`src/rtl/argmax_classifier_if.sv`:
```
// Handshake and data bundle between the final neuron layer and the argmax classifier.
interface argmax_classifier_if #(
    parameter int unsigned INTG_WIDTH = 16,
    parameter int unsigned FRAC_WIDTH = 16,
    parameter int unsigned NUM_INPUTS = 10
);
    localparam int unsigned DATA_WIDTH  = INTG_WIDTH + FRAC_WIDTH;
    localparam int unsigned INDEX_WIDTH = (NUM_INPUTS > 1) ? $clog2(NUM_INPUTS) : 1;

    logic                          input_ready;
    logic signed [DATA_WIDTH-1:0]  inputs [NUM_INPUTS];
    logic        [INDEX_WIDTH-1:0] index;
    logic signed [DATA_WIDTH-1:0]  max_value;
    logic                          output_ready;
    logic                          busy;

    // Upstream / observer side
    modport master (
        output input_ready,
        output inputs,
        input  index,
        input  max_value,
        input  output_ready,
        input  busy
    );

    // Classifier side
    modport slave (
        input  input_ready,
        input  inputs,
        output index,
        output max_value,
        output output_ready,
        output busy
    );
endinterface

```
`src/rtl/argmax_classifier.sv`:
```
// Argmax classifier: snapshots all neuron scores, scans them one per cycle and
// reports the index and value of the largest signed score (lowest index on ties).
module argmax_classifier #(
    parameter int unsigned INTG_WIDTH = 16,
    parameter int unsigned FRAC_WIDTH = 16,
    parameter int unsigned NUM_INPUTS = 10
) (
    input logic               clock,
    input logic               reset,
    argmax_classifier_if.slave bus
);
    localparam int unsigned DATA_WIDTH  = INTG_WIDTH + FRAC_WIDTH;
    localparam int unsigned INDEX_WIDTH = (NUM_INPUTS > 1) ? $clog2(NUM_INPUTS) : 1;
    // With a single class there is nothing to scan, so the pointer stays at 0.
    localparam logic [INDEX_WIDTH-1:0] FirstPtr = (NUM_INPUTS > 1) ? INDEX_WIDTH'(1) : '0;
    localparam logic [INDEX_WIDTH-1:0] LastPtr  = INDEX_WIDTH'(NUM_INPUTS - 1);

    typedef enum logic [1:0] {StWaiting, StComparing, StDone} state_e;

    state_e                        state_q, state_d;
    logic signed [DATA_WIDTH-1:0]  snapshot_q [NUM_INPUTS];
    logic signed [DATA_WIDTH-1:0]  snapshot_d [NUM_INPUTS];
    logic        [INDEX_WIDTH-1:0] ptr_q, ptr_d;
    logic signed [DATA_WIDTH-1:0]  best_value_q, best_value_d;
    logic        [INDEX_WIDTH-1:0] best_index_q, best_index_d;
    logic        [INDEX_WIDTH-1:0] index_q, index_d;
    logic signed [DATA_WIDTH-1:0]  max_value_q, max_value_d;
    logic                          output_ready_q, output_ready_d;
    logic                          busy_q, busy_d;
    logic                          cand_greater;

    // Strict signed compare keeps the earlier index on ties.
    assign cand_greater = snapshot_q[ptr_q] > best_value_q;

    // Next-state, datapath and registered-output decode.
    always_comb begin
        state_d      = state_q;
        snapshot_d   = snapshot_q;
        ptr_d        = ptr_q;
        best_value_d = best_value_q;
        best_index_d = best_index_q;
        index_d      = index_q;
        max_value_d  = max_value_q;

        unique case (state_q)
            StWaiting: begin
                if (bus.input_ready) begin
                    for (int i = 0; i < NUM_INPUTS; i++) begin
                        snapshot_d[i] = bus.inputs[i];
                    end
                    best_value_d = bus.inputs[0];
                    best_index_d = '0;
                    ptr_d        = FirstPtr;
                    if (NUM_INPUTS > 1) begin
                        state_d = StComparing;
                    end else begin
                        state_d     = StDone;
                        index_d     = '0;
                        max_value_d = bus.inputs[0];
                    end
                end
            end
            StComparing: begin
                if (cand_greater) begin
                    best_value_d = snapshot_q[ptr_q];
                    best_index_d = ptr_q;
                end
                if (ptr_q == LastPtr) begin
                    // Publish including the last element's comparison.
                    state_d     = StDone;
                    index_d     = cand_greater ? ptr_q : best_index_q;
                    max_value_d = cand_greater ? snapshot_q[ptr_q] : best_value_q;
                end else begin
                    ptr_d = ptr_q + INDEX_WIDTH'(1);
                end
            end
            StDone: begin
                if (!bus.input_ready) begin
                    state_d = StWaiting;
                end
            end
            default: state_d = StWaiting;
        endcase

        busy_d = (state_d == StComparing);
        // Result flag trails DONE entry by one edge and drops with input_ready.
        output_ready_d = (state_q == StDone) && bus.input_ready;
    end

    // State and datapath registers with synchronous active-low reset.
    always_ff @(posedge clock) begin
        if (!reset) begin
            state_q <= StWaiting;
            for (int i = 0; i < NUM_INPUTS; i++) begin
                snapshot_q[i] <= '0;
            end
            ptr_q          <= '0;
            best_value_q   <= '0;
            best_index_q   <= '0;
            index_q        <= '0;
            max_value_q    <= '0;
            output_ready_q <= 1'b0;
            busy_q         <= 1'b0;
        end else begin
            state_q        <= state_d;
            snapshot_q     <= snapshot_d;
            ptr_q          <= ptr_d;
            best_value_q   <= best_value_d;
            best_index_q   <= best_index_d;
            index_q        <= index_d;
            max_value_q    <= max_value_d;
            output_ready_q <= output_ready_d;
            busy_q         <= busy_d;
        end
    end

    assign bus.index        = index_q;
    assign bus.max_value    = max_value_q;
    assign bus.output_ready = output_ready_q;
    assign bus.busy         = busy_q;
endmodule

```
`src/flat_wrapper.sv`:
```
// flat-port wrapper written by rule: the top's interface ports become plain ports
module argmax_classifier_flat 
#(
    parameter int unsigned INTG_WIDTH = 16,
    parameter int unsigned FRAC_WIDTH = 16,
    parameter int unsigned NUM_INPUTS = 10
)
  (clock, reset, bus_input_ready, bus_inputs, bus_index, bus_max_value, bus_output_ready, bus_busy);
  argmax_classifier_if #(.INTG_WIDTH(INTG_WIDTH), .FRAC_WIDTH(FRAC_WIDTH), .NUM_INPUTS(NUM_INPUTS)) bus_i ();
  input logic clock;
  input logic reset;
  input wire logic [$bits(bus_i.input_ready)-1:0] bus_input_ready;
  input wire logic [$bits(bus_i.inputs)-1:0] bus_inputs;
  output wire logic [$bits(bus_i.index)-1:0] bus_index;
  output wire logic [$bits(bus_i.max_value)-1:0] bus_max_value;
  output wire logic [$bits(bus_i.output_ready)-1:0] bus_output_ready;
  output wire logic [$bits(bus_i.busy)-1:0] bus_busy;
  assign bus_i.input_ready = bus_input_ready;
  assign bus_i.inputs = {>>{bus_inputs}};
  assign bus_index = bus_i.index;
  assign bus_max_value = bus_i.max_value;
  assign bus_output_ready = bus_i.output_ready;
  assign bus_busy = bus_i.busy;
  argmax_classifier #(.INTG_WIDTH(INTG_WIDTH), .FRAC_WIDTH(FRAC_WIDTH), .NUM_INPUTS(NUM_INPUTS)) u_core (.clock(clock), .reset(reset), .bus(bus_i));
endmodule
```
`config.mk`:
```
export PLATFORM = ihp-sg13g2
export DESIGN_NAME = argmax_classifier_flat
export DESIGN_NICKNAME = d
export VERILOG_FILES = /design/src/rtl/argmax_classifier_if.sv /design/src/rtl/argmax_classifier.sv /design/src/flat_wrapper.sv
export SDC_FILE = /design/constraint.sdc
export NUM_CORES = 1
export LEC_CHECK = 0
export BUFFER_PORTS_ARGS = -buffer_cell sg13g2_buf_2
export CORE_UTILIZATION = 30
export DETAILED_ROUTE_END_ITERATION = 10
export GPL_TIMING_DRIVEN = 0
export HOLD_SLACK_MARGIN = 0.06
export PLACE_DENSITY = 0.47
export SLEW_MARGIN = 20
export SYNTH_ARGS = -nofsm -noshare
export SYNTH_HDL_FRONTEND = slang
export SYNTH_SLANG_ARGS = --single-unit
```
`constraint.sdc`:
```
create_clock -name clock -period 2.6 [get_ports clock]
set_input_delay 0.13 -clock clock [delete_from_list [all_inputs] [get_ports clock]]
set_output_delay 0.13 -clock clock [all_outputs]
set_load 0.05 [all_outputs]
```
======== After elaboration in Yosys (flattened, before gate mapping) ========
Cells that the tools add are included.
operators by class
  add/sub/neg operators ................... 1
  eq/ne operators ......................... 6
  multiplexer cells ....................... 16
  order comparisons ....................... 2
  bitwise gates (word level) .............. 1
  reduce and logical (&&, ||, !) cells .... 7
operators by type and width
  cell                                                              count
  32-bit binary-select mux with 4-bit select                        1
  32-bit two-way mux                                                4
  32-bit case mux with 2 select lines                               1
  32-bit > comparator                                               1
  4-bit two-way mux                                                 4
  4-bit case mux with 2 select lines                                2
  2-bit two-way mux                                                 3
  2-bit case mux with 3 select lines                                1
  2-bit AND reduction                                               3
  5-bit greater-or-equal comparator (second input constant)         1
  4-bit inverter with 5-bit output                                  1
  4-bit by 1-bit adder with 4-bit output (second input constant)    1
  2-bit by 1-bit == test with 1-bit output (second input constant)  2
  4-bit == test (second input constant)                             1
  2-bit != test (second input constant)                             2
  3-bit AND reduction                                               1
  2-bit == test (second input constant)                             1
  2-bit zero test                                                   1
  2-bit nonzero test                                                1
  1-bit logical AND                                                 1
storage, ports and cells
  logic and storage cells ................. 51
  flip-flop bits (word level) ............. 400

======== Logic depth before layout (Yosys ltp) ========
Gate-level depths: netlist of run 1.
  depth after elaboration ................. 7
  depth in mapped cells ................... 19
  depth with buffers taken out ............ 11

======== Worst setup path before layout of run 1 ========
No wires, ideal clock.
  path type ............................... flip-flop to flip-flop
  start point ............................. register u_core.ptr_q[0]
  end point ............................... register u_core.best_value_q[1]
  path buffers ............................ 5
  arrival ................................. 2148 ps
  slack ................................... 333 ps
  cell stages (with the launch flop) ...... 17
  cell sequence ........................... dfrbpq_1 -> buf_8 -> buf_16 -> nand2b_1 -> buf_2 -> inv_1 -> a221oi_1 -> mux2_1 -> or4_1 -> or4_1 -> buf_4 -> or4_1 -> a21o_1 -> a21oi_2 -> buf_8 -> mux2_1 -> a21o_1
on the way
  longest elaborated chain between the ends .. 7
ends and longest elaborated chain
  what                                                      line                                              text
  start: declaration                                        argmax_classifier.sv:23                           logic [INDEX_WIDTH-1:0] ptr_q, ptr_d;
  start signal: assignment                                  argmax_classifier.sv:107                          ptr_q <= ptr_d;
  4-bit inverter with 5-bit output (implied by the code) *  argmax_classifier.sv:33, argmax_classifier.sv:65
  32-bit binary-select mux with 4-bit select *              argmax_classifier.sv:33, argmax_classifier.sv:65
  32-bit two-way mux (implied by the code) * (2 in a row)   argmax_classifier.sv:33, argmax_classifier.sv:65
  32-bit > comparator                                       argmax_classifier.sv:33                           assign cand_greater = snapshot_q[ptr_q] > best_value_q;
  32-bit two-way mux *                                      argmax_classifier.sv:64                           if (cand_greater) begin
  32-bit case mux with 2 select lines *                     argmax_classifier.sv:45                           unique case (state_q)
  end signal: assignment                                    argmax_classifier.sv:108                          best_value_q <= best_value_d;
  end: declaration                                          argmax_classifier.sv:24                           logic signed [DATA_WIDTH-1:0] best_value_q, best_value_d;
Mark *: on every way between the ends. The rest lies on a longest branch, timed or not. The select of a mux whose other input is x is not followed.
A chain may end at the register's enable or synchronous reset.

======== Worst setup path after layout of run 1 ========
  start point ............................. register u_core.ptr_q[2]
  end point ............................... register u_core.max_value_q[5] (netlist: u_core.bus.max_value[5])
on the way
  longest elaborated chain between the ends .. 6
  elaborated cells on any way between the ends .. 8
  classes of those cells .................. order compare: 1; eq/ne: 1; mux: 4; bitwise: 1; reduce/logical: 1
ends and longest elaborated chain
  what                                                    line                                              text
  4-bit inverter with 5-bit output (implied by the code)  argmax_classifier.sv:33, argmax_classifier.sv:72
  32-bit binary-select mux with 4-bit select              argmax_classifier.sv:33, argmax_classifier.sv:72
  32-bit two-way mux (implied by the code) (2 in a row)   argmax_classifier.sv:33, argmax_classifier.sv:72
  32-bit > comparator                                     argmax_classifier.sv:33
  32-bit two-way mux                                      n/a
  end signal: assignment                                  argmax_classifier.sv:111                          max_value_q <= max_value_d;
  end: declaration                                        argmax_classifier.sv:27                           logic signed [DATA_WIDTH-1:0] max_value_q, max_value_d;
Several ways; a longest one is shown, not always the timed one. The select of a mux whose other input is x is not followed.

==> flow_summary.ini, run 1 <==
[outcome]
outcome = complete, but fails checks
violations = negative setup slack

[logic_synthesis]
yosysWarnings = 1
synth_area_per_cell_um2 = 16.42
synth.area.top_cells = dfrbpq_1 48%, a21oi_1 7.8%, nor2_1 7.7%, nor2b_1 7.4%, mux2_1 5.5%
synth_cell_types = 35
yosys.area.top_type = dfrbpq_1
seq_area_frac_synth_pct = 48.29
synthCells = 2465
yosys.area.top_type_share_pct = 48.29
synth-seq-cells = 399
synth_area_mm2 = 0.04048

[clocking]
cts_root_buf = buf_16
tritoncts = done
cts_buffers = 59
h-tree-depth = 3
worstSkewPairLatency_ns = 0.31
clockBufferDepth = 3
cts_sinks = 399
clkSlewWorstSetupHoldPaths_ns = 0.03

[power_and_ir_drop]
peakVddDrop_mv = 4.098
p_leak_nw = 5078
p_per_area_mw_per_mm2 = 311.6

[floorplanning]
die-height_um = 402.3
dieArea_mm2 = 0.1619
core-area_mm2 = 0.1331
rows = 96
taps = 0
dieWidth_um = 402.3
top_level_ports = 361
initial_core_util_pct = 30.42

[critical_path]
critical_path_required_ns = 2.78
reg2reg_to = u_core.bus.max_value[5]
cp_max_fo = 8
worstPathArrival_ns = 3.17
r2r_start = u_core.ptr_q[2]
cp_top_family = simple AND/OR/NAND/NOR gates
cp_slowest_cell = nor3_2
crit_path_start_kind = flop
max_stage_delay_ns = 0.25
r2r_setup_slack_ns = -0.40
worstPathBufferInverterCount = 9
worstSetupPathType = reg2reg
crit_chain = buf_8, buf_4, nand2b_1, buf_2, buf_4, buf_2, nor2_1, nor3_2, nor3_1, or4_1, or4_1, buf_8, or4_1, o21ai_1, a21o_1, buf_8, buf_16, buf_16, nand4_1, nand3_1
reg2reg_depth = 20
end_kind = flop

[global_route]
grt_start_max_net_pins = 9
antenna_found_initial = 2
grt_use_total_pct = 11.67
overflow = 0
grt_pass1_wl_um = 202400
grt_pass1_vias = 22691

[detailed_routing]
viasPerCell = 5.742
antenna_left = 0
drt_first_pass_iters = 7
vias = 22114
routedWlPerCell_um = 38.52
drt-initial-drc-count = 1404
drc = 0
routed_wl_um = 148300

[timing]
setup_tns_ns = -22.91
worstMarginPinSlew_ns = 0.5176
period_minus_slack_ns = 2.996
max_freq_ghz = 0.3338
hold_ws_ns = 0.1224
hold_violations = 0
max-slew-margin-rel_pct = 79.36
skew_ns = 0.01220
setup_slack_ns = -0.3959
min_period_over_period_pct = 115.2
drv_slew = 0
setup_violations = 70
drv_fanout = 0
rsz0062_at_grt = yes

[cells_and_area]
utilization_pct = 43.86
fill_cells = 8100
final_common_cell = nor2_1
layout_common_cells = 424 x nor2_1, 399 x dfrbpq_1, 399 x tiehi
antenna_cells = 0
final_nets = 4169
drive_above_1_share_pct = 15.53
syn_to_final_growth_pct = 44.19
stdcell_count = 3851

[place]
dp_hpwl_um = 120000
gp_congestion = 0.5562
io_buffer_count = 359
dp_slack_ns = -3.032
placed_cells = 3408

[worst_hold_path]
hp-start = bus_input_ready
hold_path_end = u_core.bus.output_ready
hold_path.class = in2reg
min_path_cells = 4

[run]
drv_cap = 0
## metrics by stage
stage               power [mW]  instance area [um2]
floorplan                10.49                43370
global placement         11.34                46630
detailed placement       11.50                47980
CTS                      18.01                57940
global route             18.68                58370
finish                   18.19                58370
## kinds of logic after synthesis
family / synth area share (%)
simple gates: 22.80
compound gates: 12.59
other cells: 0.01793
mux: 8.525
xor+xnor: 0.2869
flops: 48.29
buf+inv: 7.503
## tightest hold or removal path, cell delays in order
cell and delay [ns]:
buf_2 0.06, nor2b_1 0.08, nand2_1 0.05, nor2_1 0.06
## area by class of cell
cell class | instances | area [um2] | area share, %
multi-input combinational | 1777 | 18030 | 30.89
sequential | 399 | 19550 | 33.49
clock inverter | 1 | 5.443 | 0.009325
clock buffer | 65 | 2948 | 5.051
buffer | 258 | 3179 | 5.446
timing repair buffer | 925 | 11620 | 19.90
inverter | 27 | 150.6 | 0.2580
tie | 399 | 2896 | 4.961
## Yosys cell counts, drive strengths merged
library cell / instances
a21o: 21
a21oi: 347
a221oi: 21
a22oi: 46
and2: 20
and3: 5
buf: 261
dfrbpq: 399
inv: 27
mux2: 123
mux4: 32
nand2: 46
nand2b: 30
nand3: 117
nand3b: 12
nand4: 35
nor2: 430
nor2b: 329
nor3: 15
nor4: 12
o21ai: 96
or2: 15
or3: 9
or4: 8
tiehi: 1
xnor2: 8
## layer usage
metal | track usage, % | wire, um
Metal5 | 0 | 121
Metal4 | 0.4280 | 6730
Metal3 | 19.24 | 67130
Metal2 | 27.76 | 74340
## state kept, by name, indices dropped and copies added (netlist names)
name	count
u_core.bus.output_ready	1
u_core.ptr_q	4
u_core.bus.max_value	32
u_core.bus.index	4
u_core.best_value_q	32
u_core.snapshot_q	320
u_core.state_q	2
u_core.best_index_q	4
## worst max-delay path by stage
| stage | startpoint | cells past startpoint | end | slack, ns |
|---|---|---|---|---|
| 2_1_floorplan | u_core.ptr_q[0] | 16 | u_core.best_value_q[1] | 0.33 |
| 3_3_place_gp | u_core.ptr_q[1] | 15 | u_core.best_value_q[0] | -0.35 |
| 3_5_place_dp | u_core.ptr_q[0] | 25 | u_core.best_value_q[16] | -3.03 |
| 4_1_cts | u_core.ptr_q[0] | 23 | u_core.best_value_q[8] | -0.35 |
| 5_1_grt | u_core.ptr_q[0] | 22 | u_core.bus.max_value[5] | -0.52 |
| 6_report | u_core.ptr_q[2] | 20 | u_core.bus.max_value[5] | -0.40 |
## timing repair
| item | CTS | global route |
|---|---|---|
| setup endpoints to repair | 87 | 124 |
| resized for setup | 183 | 32 |
| setup buffers | 43 | 17 |
| pin swaps | 70 | 53 |
| endpoints found under the hold margin | 334 | 0 |
| hold buffers | 320 | 0 |
## power by group
part	switching, mW	internal [mW]
clock	2.01	3.63
sequential	0.119	8.74
combinational	1.65	2.03
total	3.78	14.4
Note: power is estimated with default switching activity, not from simulation.
==> inputs of run 2 (changes only) <==
--- a/config.mk
+++ b/config.mk
@@ -6,11 +6,11 @@
 export NUM_CORES = 1
 export LEC_CHECK = 0
 export BUFFER_PORTS_ARGS = -buffer_cell sg13g2_buf_2
-export CORE_UTILIZATION = 30
+export CORE_UTILIZATION = 40
 export DETAILED_ROUTE_END_ITERATION = 10
 export GPL_TIMING_DRIVEN = 0
 export HOLD_SLACK_MARGIN = 0.06
-export PLACE_DENSITY = 0.47
+export PLACE_DENSITY = 0.59
 export SLEW_MARGIN = 20
 export SYNTH_ARGS = -nofsm -noshare
 export SYNTH_HDL_FRONTEND = slang
==> run 2 against run 1 <==
Effect of this change: combinational power decreased by 2%; highest routed layer unchanged; clock skew down 0.00073 ns; total power shrank 0.58%; first-iteration DRC count up 7.9%; die area decreased by 23%; maximum frequency up 5.0%; critical endpoint is now u_core.bus.max_value[23]; critical path type unchanged; clock power is 0.7% lower; the run still ends with negative setup slack unresolved; via count grew 2.6%; worst hold slack better by 0.039 ns.
==> flow_summary.ini, run 2 (synthesized netlist as in run 1, its figures left out) <==
[detailed_routing]
drc = 0
vias = 22685
drt-initial-drc-count = 1515
viasPerCell = 5.869
drt_first_pass_iters = 5
antenna_left = 0
routed_wl_um = 140000
routedWlPerCell_um = 36.23

[timing]
rsz0062_at_grt = yes
period_minus_slack_ns = 2.853
setup_slack_ns = -0.2527
drv_fanout = 0
min_period_over_period_pct = 109.7
setup_violations = 70
drv_slew = 0
worstMarginPinSlew_ns = 0.4337
skew_ns = 0.01146
max-slew-margin-rel_pct = 82.70
hold_violations = 0
hold_ws_ns = 0.1617
max_freq_ghz = 0.3505

[critical_path]
end_kind = flop
reg2reg_depth = 21
worstPathArrival_ns = 3.03
cp_max_fo = 8
critical_path_required_ns = 2.78
crit_path_start_kind = flop
worstSetupPathType = reg2reg

[outcome]
outcome = complete, but fails checks
violations = negative setup slack

[place]
gp_congestion = 0.5723
placed_cells = 3408
io_buffer_count = 359
dp_hpwl_um = 110200

[clocking]
worstSkewPairLatency_ns = 0.30
cts_buffers = 59
clockBufferDepth = 3
tritoncts = done
h-tree-depth = 3
cts_sinks = 399
clkSlewWorstSetupHoldPaths_ns = 0.03
cts_root_buf = buf_16

[power_and_ir_drop]
peakVddDrop_mv = 5.210
p_leak_nw = 3045
p_per_area_mw_per_mm2 = 308.0

[cells_and_area]
final_common_cell = nor2_1
syn_to_final_growth_pct = 45.02
fill_cells = 5136
layout_common_cells = 416 x nor2_1, 399 x tiehi, 396 x buf_2, 396 x dfrbpq_1, 377 x buf_1
drive_above_1_share_pct = 16.02
regMostFlops = u_core.snapshot_q
largest_register_ffs = 320
final_nets = 4183
antenna_cells = 0
stdcell_count = 3865

[worst_hold_path]
min_path_cells = 4
hold_path.class = in2reg

[floorplanning]
dieArea_mm2 = 0.1247
initial_core_util_pct = 40.61
core-area_mm2 = 0.09969
rows = 83
top_level_ports = 361
dieWidth_um = 353.1
taps = 0
die-height_um = 353.1

[global_route]
grt_start_max_net_pins = 9
grt_pass1_vias = 22847
antenna_found_initial = 1
overflow = 0
grt_use_total_pct = 14.26
grt_pass1_wl_um = 195600

[run]
drv_cap = 0
run 2: cell types whose count changed in the layout (fill, tap and decap cells not counted), sizes merged:
cell	previous run	this run
buf	928	942
run 2: cell type report:
cell class / count / area [um2] / area share, %
Sequential cell: 399 / 19550 / 33.30
Multi-Input combinational cell: 1777 / 18090 / 30.81
Timing Repair Buffer: 942 / 11870 / 20.22
Inverter: 27 / 150.6 / 0.2565
Clock buffer: 65 / 2948 / 5.022
Clock inverter: 1 / 5.443 / 0.009272
Tie cell: 399 / 2896 / 4.932
Buffer: 255 / 3199 / 5.449
run 2: power by group:
group | switching, mW | total [mW] | internal (mW)
Sequential | 0.121 | 8.86 | 8.74
Clock | 1.98 | 5.61 | 3.63
Combinational | 1.63 | 3.61 | 1.98
run 2: layer usage:
metal / vias to the layer above / wire [um] / part of all wire [%] / global-route usage (%)
Metal1: 11178 / - / - / -
Metal5: - / 136 / 0.097 / 0
Metal3: 843 / 65340 / 47 / 23.91
Metal2: 10651 / 67520 / 48 / 33.25
Metal4: 13 / 7039 / 5.0 / 0.7723
run 2: critical path, stage by stage, from the launching register on:
cell and delay (ns):
dfrbpq_2 0.22, buf_16 0.09, buf_16 0.07, buf_16 0.07, buf_16 0.08, buf_16 0.07, buf_1 0.08, mux4_1 0.29
nor2_2 0.11, or3_1 0.19, a221oi_1 0.18, buf_1 0.11, inv_1 0.04, nor4_2 0.16, nand4_1 0.16, o21ai_1 0.17
a21o_1 0.15, buf_8 0.13, buf_16 0.09, buf_16 0.07, nand4_1 0.14, nand3_1 0.07
run 2: through the flow:
step	setup TNS (ns)	instance area (um2)	worst slack [ns]	util (%)	total power [mW]
after detailed placement	-178.57	47980	-2.655	48.13	11.44
final	-13.68	58710	-0.2527	58.89	18.08
after CTS	-12.57	58390	-0.2397	58.56	17.88
after global routing	-22.77	58710	-0.3945	58.89	18.51
after global placement	-11.87	46630	-0.2167	46.77	11.26
after floorplan	0	43370	0.3329	-	10.49
run 2: repair_timing:
| action | CTS | global route |
|---|---|---|
| resized for setup | 210 | 35 |
| setup buffers | 56 | 21 |
| endpoints found under the hold margin | 330 | 0 |
| setup endpoints to repair | 78 | 121 |
| hold buffers | 320 | 0 |
| pin swaps | 81 | 57 |
| cloned | 0 | 0 |
run 2: worst paths after layout:
check	start	to	slack, ns
max reg2reg	u_core.ptr_q[0]	u_core.bus.max_value[23]	-0.25
min reg2reg	u_core.bus.max_value[31]	u_core.bus.max_value[31]	0.30
min	bus_input_ready	u_core.bus.output_ready	0.16
max	u_core.ptr_q[0]	u_core.bus.max_value[23]	-0.25
==> inputs of run 3 (changes only) <==
--- a/config.mk
+++ b/config.mk
@@ -7,9 +7,11 @@
 export LEC_CHECK = 0
 export BUFFER_PORTS_ARGS = -buffer_cell sg13g2_buf_2
 export CORE_UTILIZATION = 40
+export CTS_CLUSTER_DIAMETER = 120
 export DETAILED_ROUTE_END_ITERATION = 10
 export GPL_TIMING_DRIVEN = 0
 export HOLD_SLACK_MARGIN = 0.06
+export MAX_ROUTING_LAYER = Metal4
 export PLACE_DENSITY = 0.59
 export SLEW_MARGIN = 20
 export SYNTH_ARGS = -nofsm -noshare
==> constraint.sdc (replaced) <==
create_clock -name clock -period 2.8 [get_ports clock]
set_input_delay 0.14 -clock clock [delete_from_list [all_inputs] [get_ports clock]]
set_output_delay 0.14 -clock clock [all_outputs]
set_load 0.05 [all_outputs]
==> run 3 against run 2 <==
Effect of this change: the flow still finishes with violations (negative setup slack); combinational power down 12%; first-iteration DRC count increased by 11%; critical path depth shrank 3; clock skew hardly changed; critical path type unchanged; cell count rose by 0.93%; worst setup slack better by 0.25 ns; worst hold slack got worse by 0.047 ns; die area did not move; sequential cell count unchanged; sequential power fell by 7.1%.
==> flow_summary.ini, run 3 (synthesized netlist as in run 1, its figures left out) <==
[floorplanning]
initial_core_util_pct = 40.61
die-height_um = 353.1
taps = 0
dieWidth_um = 353.1
top_level_ports = 361
rows = 83
core-area_mm2 = 0.09969
dieArea_mm2 = 0.1247

[worst_hold_path]
hold_path.class = in2reg

[timing]
hold_violations = 0
rsz0062_at_grt = yes
max_freq_ghz = 0.3563
setup_slack_ns = -0.006752
drv_fanout = 0
min_period_over_period_pct = 100.2
hold_ws_ns = 0.1144
period_minus_slack_ns = 2.807
drv_slew = 0
worstMarginPinSlew_ns = 0.4298
skew_ns = 0.01139
max-slew-margin-rel_pct = 82.86
setup_violations = 1

[clocking]
h-tree-depth = 3
cts_root_buf = buf_16
clkSlewWorstSetupHoldPaths_ns = 0.03
cts_sinks = 399
worstSkewPairLatency_ns = 0.30
tritoncts = done
cts_buffers = 60
clockBufferDepth = 3

[cells_and_area]
layout_common_cells = 419 x nor2_1, 412 x buf_1, 399 x tiehi
regMostFlops = u_core.snapshot_q
final_nets = 4218
fill_cells = 5134
syn_to_final_growth_pct = 45.35
largest_register_ffs = 320
final_cell_area_mm2 = 0.05884
stdcell_count = 3901
antenna_cells = 0
final_common_cell = nor2_1
utilization_pct = 59.02
drive_above_1_share_pct = 15.89

[critical_path]
worstPathArrival_ns = 2.97
crit_path_start_kind = flop
worstSetupPathType = reg2reg
cp_max_fo = 8
end_kind = flop
critical_path_required_ns = 2.96

[detailed_routing]
vias = 22778
routedWlPerCell_um = 35.92
viasPerCell = 5.839
drc = 0
drt-initial-drc-count = 1676
antenna_left = 0
drt_first_pass_iters = 5
routed_wl_um = 140100

[run]
drv_cap = 0

[global_route]
overflow = 0
antenna_found_initial = 1
grt_start_max_net_pins = 9
grt_use_total_pct = 19.61
grt_pass1_vias = 22953
grt_pass1_wl_um = 195300

[place]
dp_hpwl_um = 110200
placed_cells = 3408
dpl_cell_area_mm2 = 0.04798
gp_congestion = 0.7190
io_buffer_count = 359
dp_slack_ns = -2.455

[power_and_ir_drop]
p_leak_nw = 3039
p_per_area_mw_per_mm2 = 283.8
peakVddDrop_mv = 5.426

[outcome]
violations = negative setup slack
outcome = complete, but fails checks
## run 3: cell types whose count changed in the layout (fill, tap and decap cells not counted), sizes merged
| cell | before | now |
|---|---|---|
| dlygate4sd3 | 320 | 318 |
| buf | 942 | 980 |
## run 3: final timing paths
kind / start / endpoint / slack (ns) / cells after the start
hold reg to reg: u_core.bus.max_value[31] / u_core.bus.max_value[31] / 0.30 / 2
hold / removal: bus_inputs[306] / u_core.snapshot_q[306] / 0.11 / 3
setup / recovery: u_core.ptr_q[1] / u_core.best_value_q[0] / -0.007 / 18
setup reg to reg: u_core.ptr_q[1] / u_core.best_value_q[0] / -0.007 / 18
## run 3: where the power goes
group	internal (mW)	total (mW)	switching [mW]
combinational	1.71	3.18	1.47
clock	3.45	5.29	1.84
sequential	8.11	8.23	0.111
## run 3: metrics by stage
step | power, mW | setup TNS, ns
2_1_floorplan | 9.739 | 0
3_3_place_gp | 10.45 | -0.08791
3_5_place_dp | 10.62 | -162.97
4_1_cts | 16.49 | -0.1477
5_1_grt | 17.10 | -2.072
6_report | 16.70 | -0.006752
## run 3: routing by layer
metal   global-route usage (%)  up-vias  routed length [um]
Metal3                   23.85      808               65420
Metal2                   32.69    10743               66880
Metal1                       -    11227                   -
Metal5                       -        -                   0
Metal4                   1.184        0                7843
## run 3: area by class of cell
cell class / count / area, um2 / area share [%]
flip-flops and latches: 399 / 19550 / 33.23
multi-input cells: 1777 / 18080 / 30.73
repair buffers: 976 / 12020 / 20.43
plain buffers: 255 / 3114 / 5.291
clock buffers: 67 / 3017 / 5.128
tie cells: 399 / 2896 / 4.921
inverters: 27 / 156.0 / 0.2652
clock inverters: 1 / 5.443 / 0.009251
## run 3: timing repair
| item | 4_1_cts | 5_1_grt |
|---|---|---|
| pin swaps | 52 | 68 |
| endpoints found under the setup margin | 78 | 68 |
| resized for setup | 180 | 59 |
| setup buffers | 52 | 66 |
| hold endpoints to repair | 322 | 0 |
| hold buffers | 318 | 0 |
## run 3: critical path, cell delays in order (launching register included)
cell	delay, ns
dfrbpq_2	0.20
buf_1	0.13
nand2b_1	0.06
buf_2	0.09
buf_4	0.10
buf_2	0.18
nor2_1	0.10
nor3_2	0.23
nor3_1	0.11
or4_1	0.17
or4_1	0.23
buf_8	0.10
or4_1	0.20
a21o_1	0.14
a21oi_2	0.12
buf_8	0.12
buf_16	0.08
mux2_2	0.22
o21ai_1	0.11
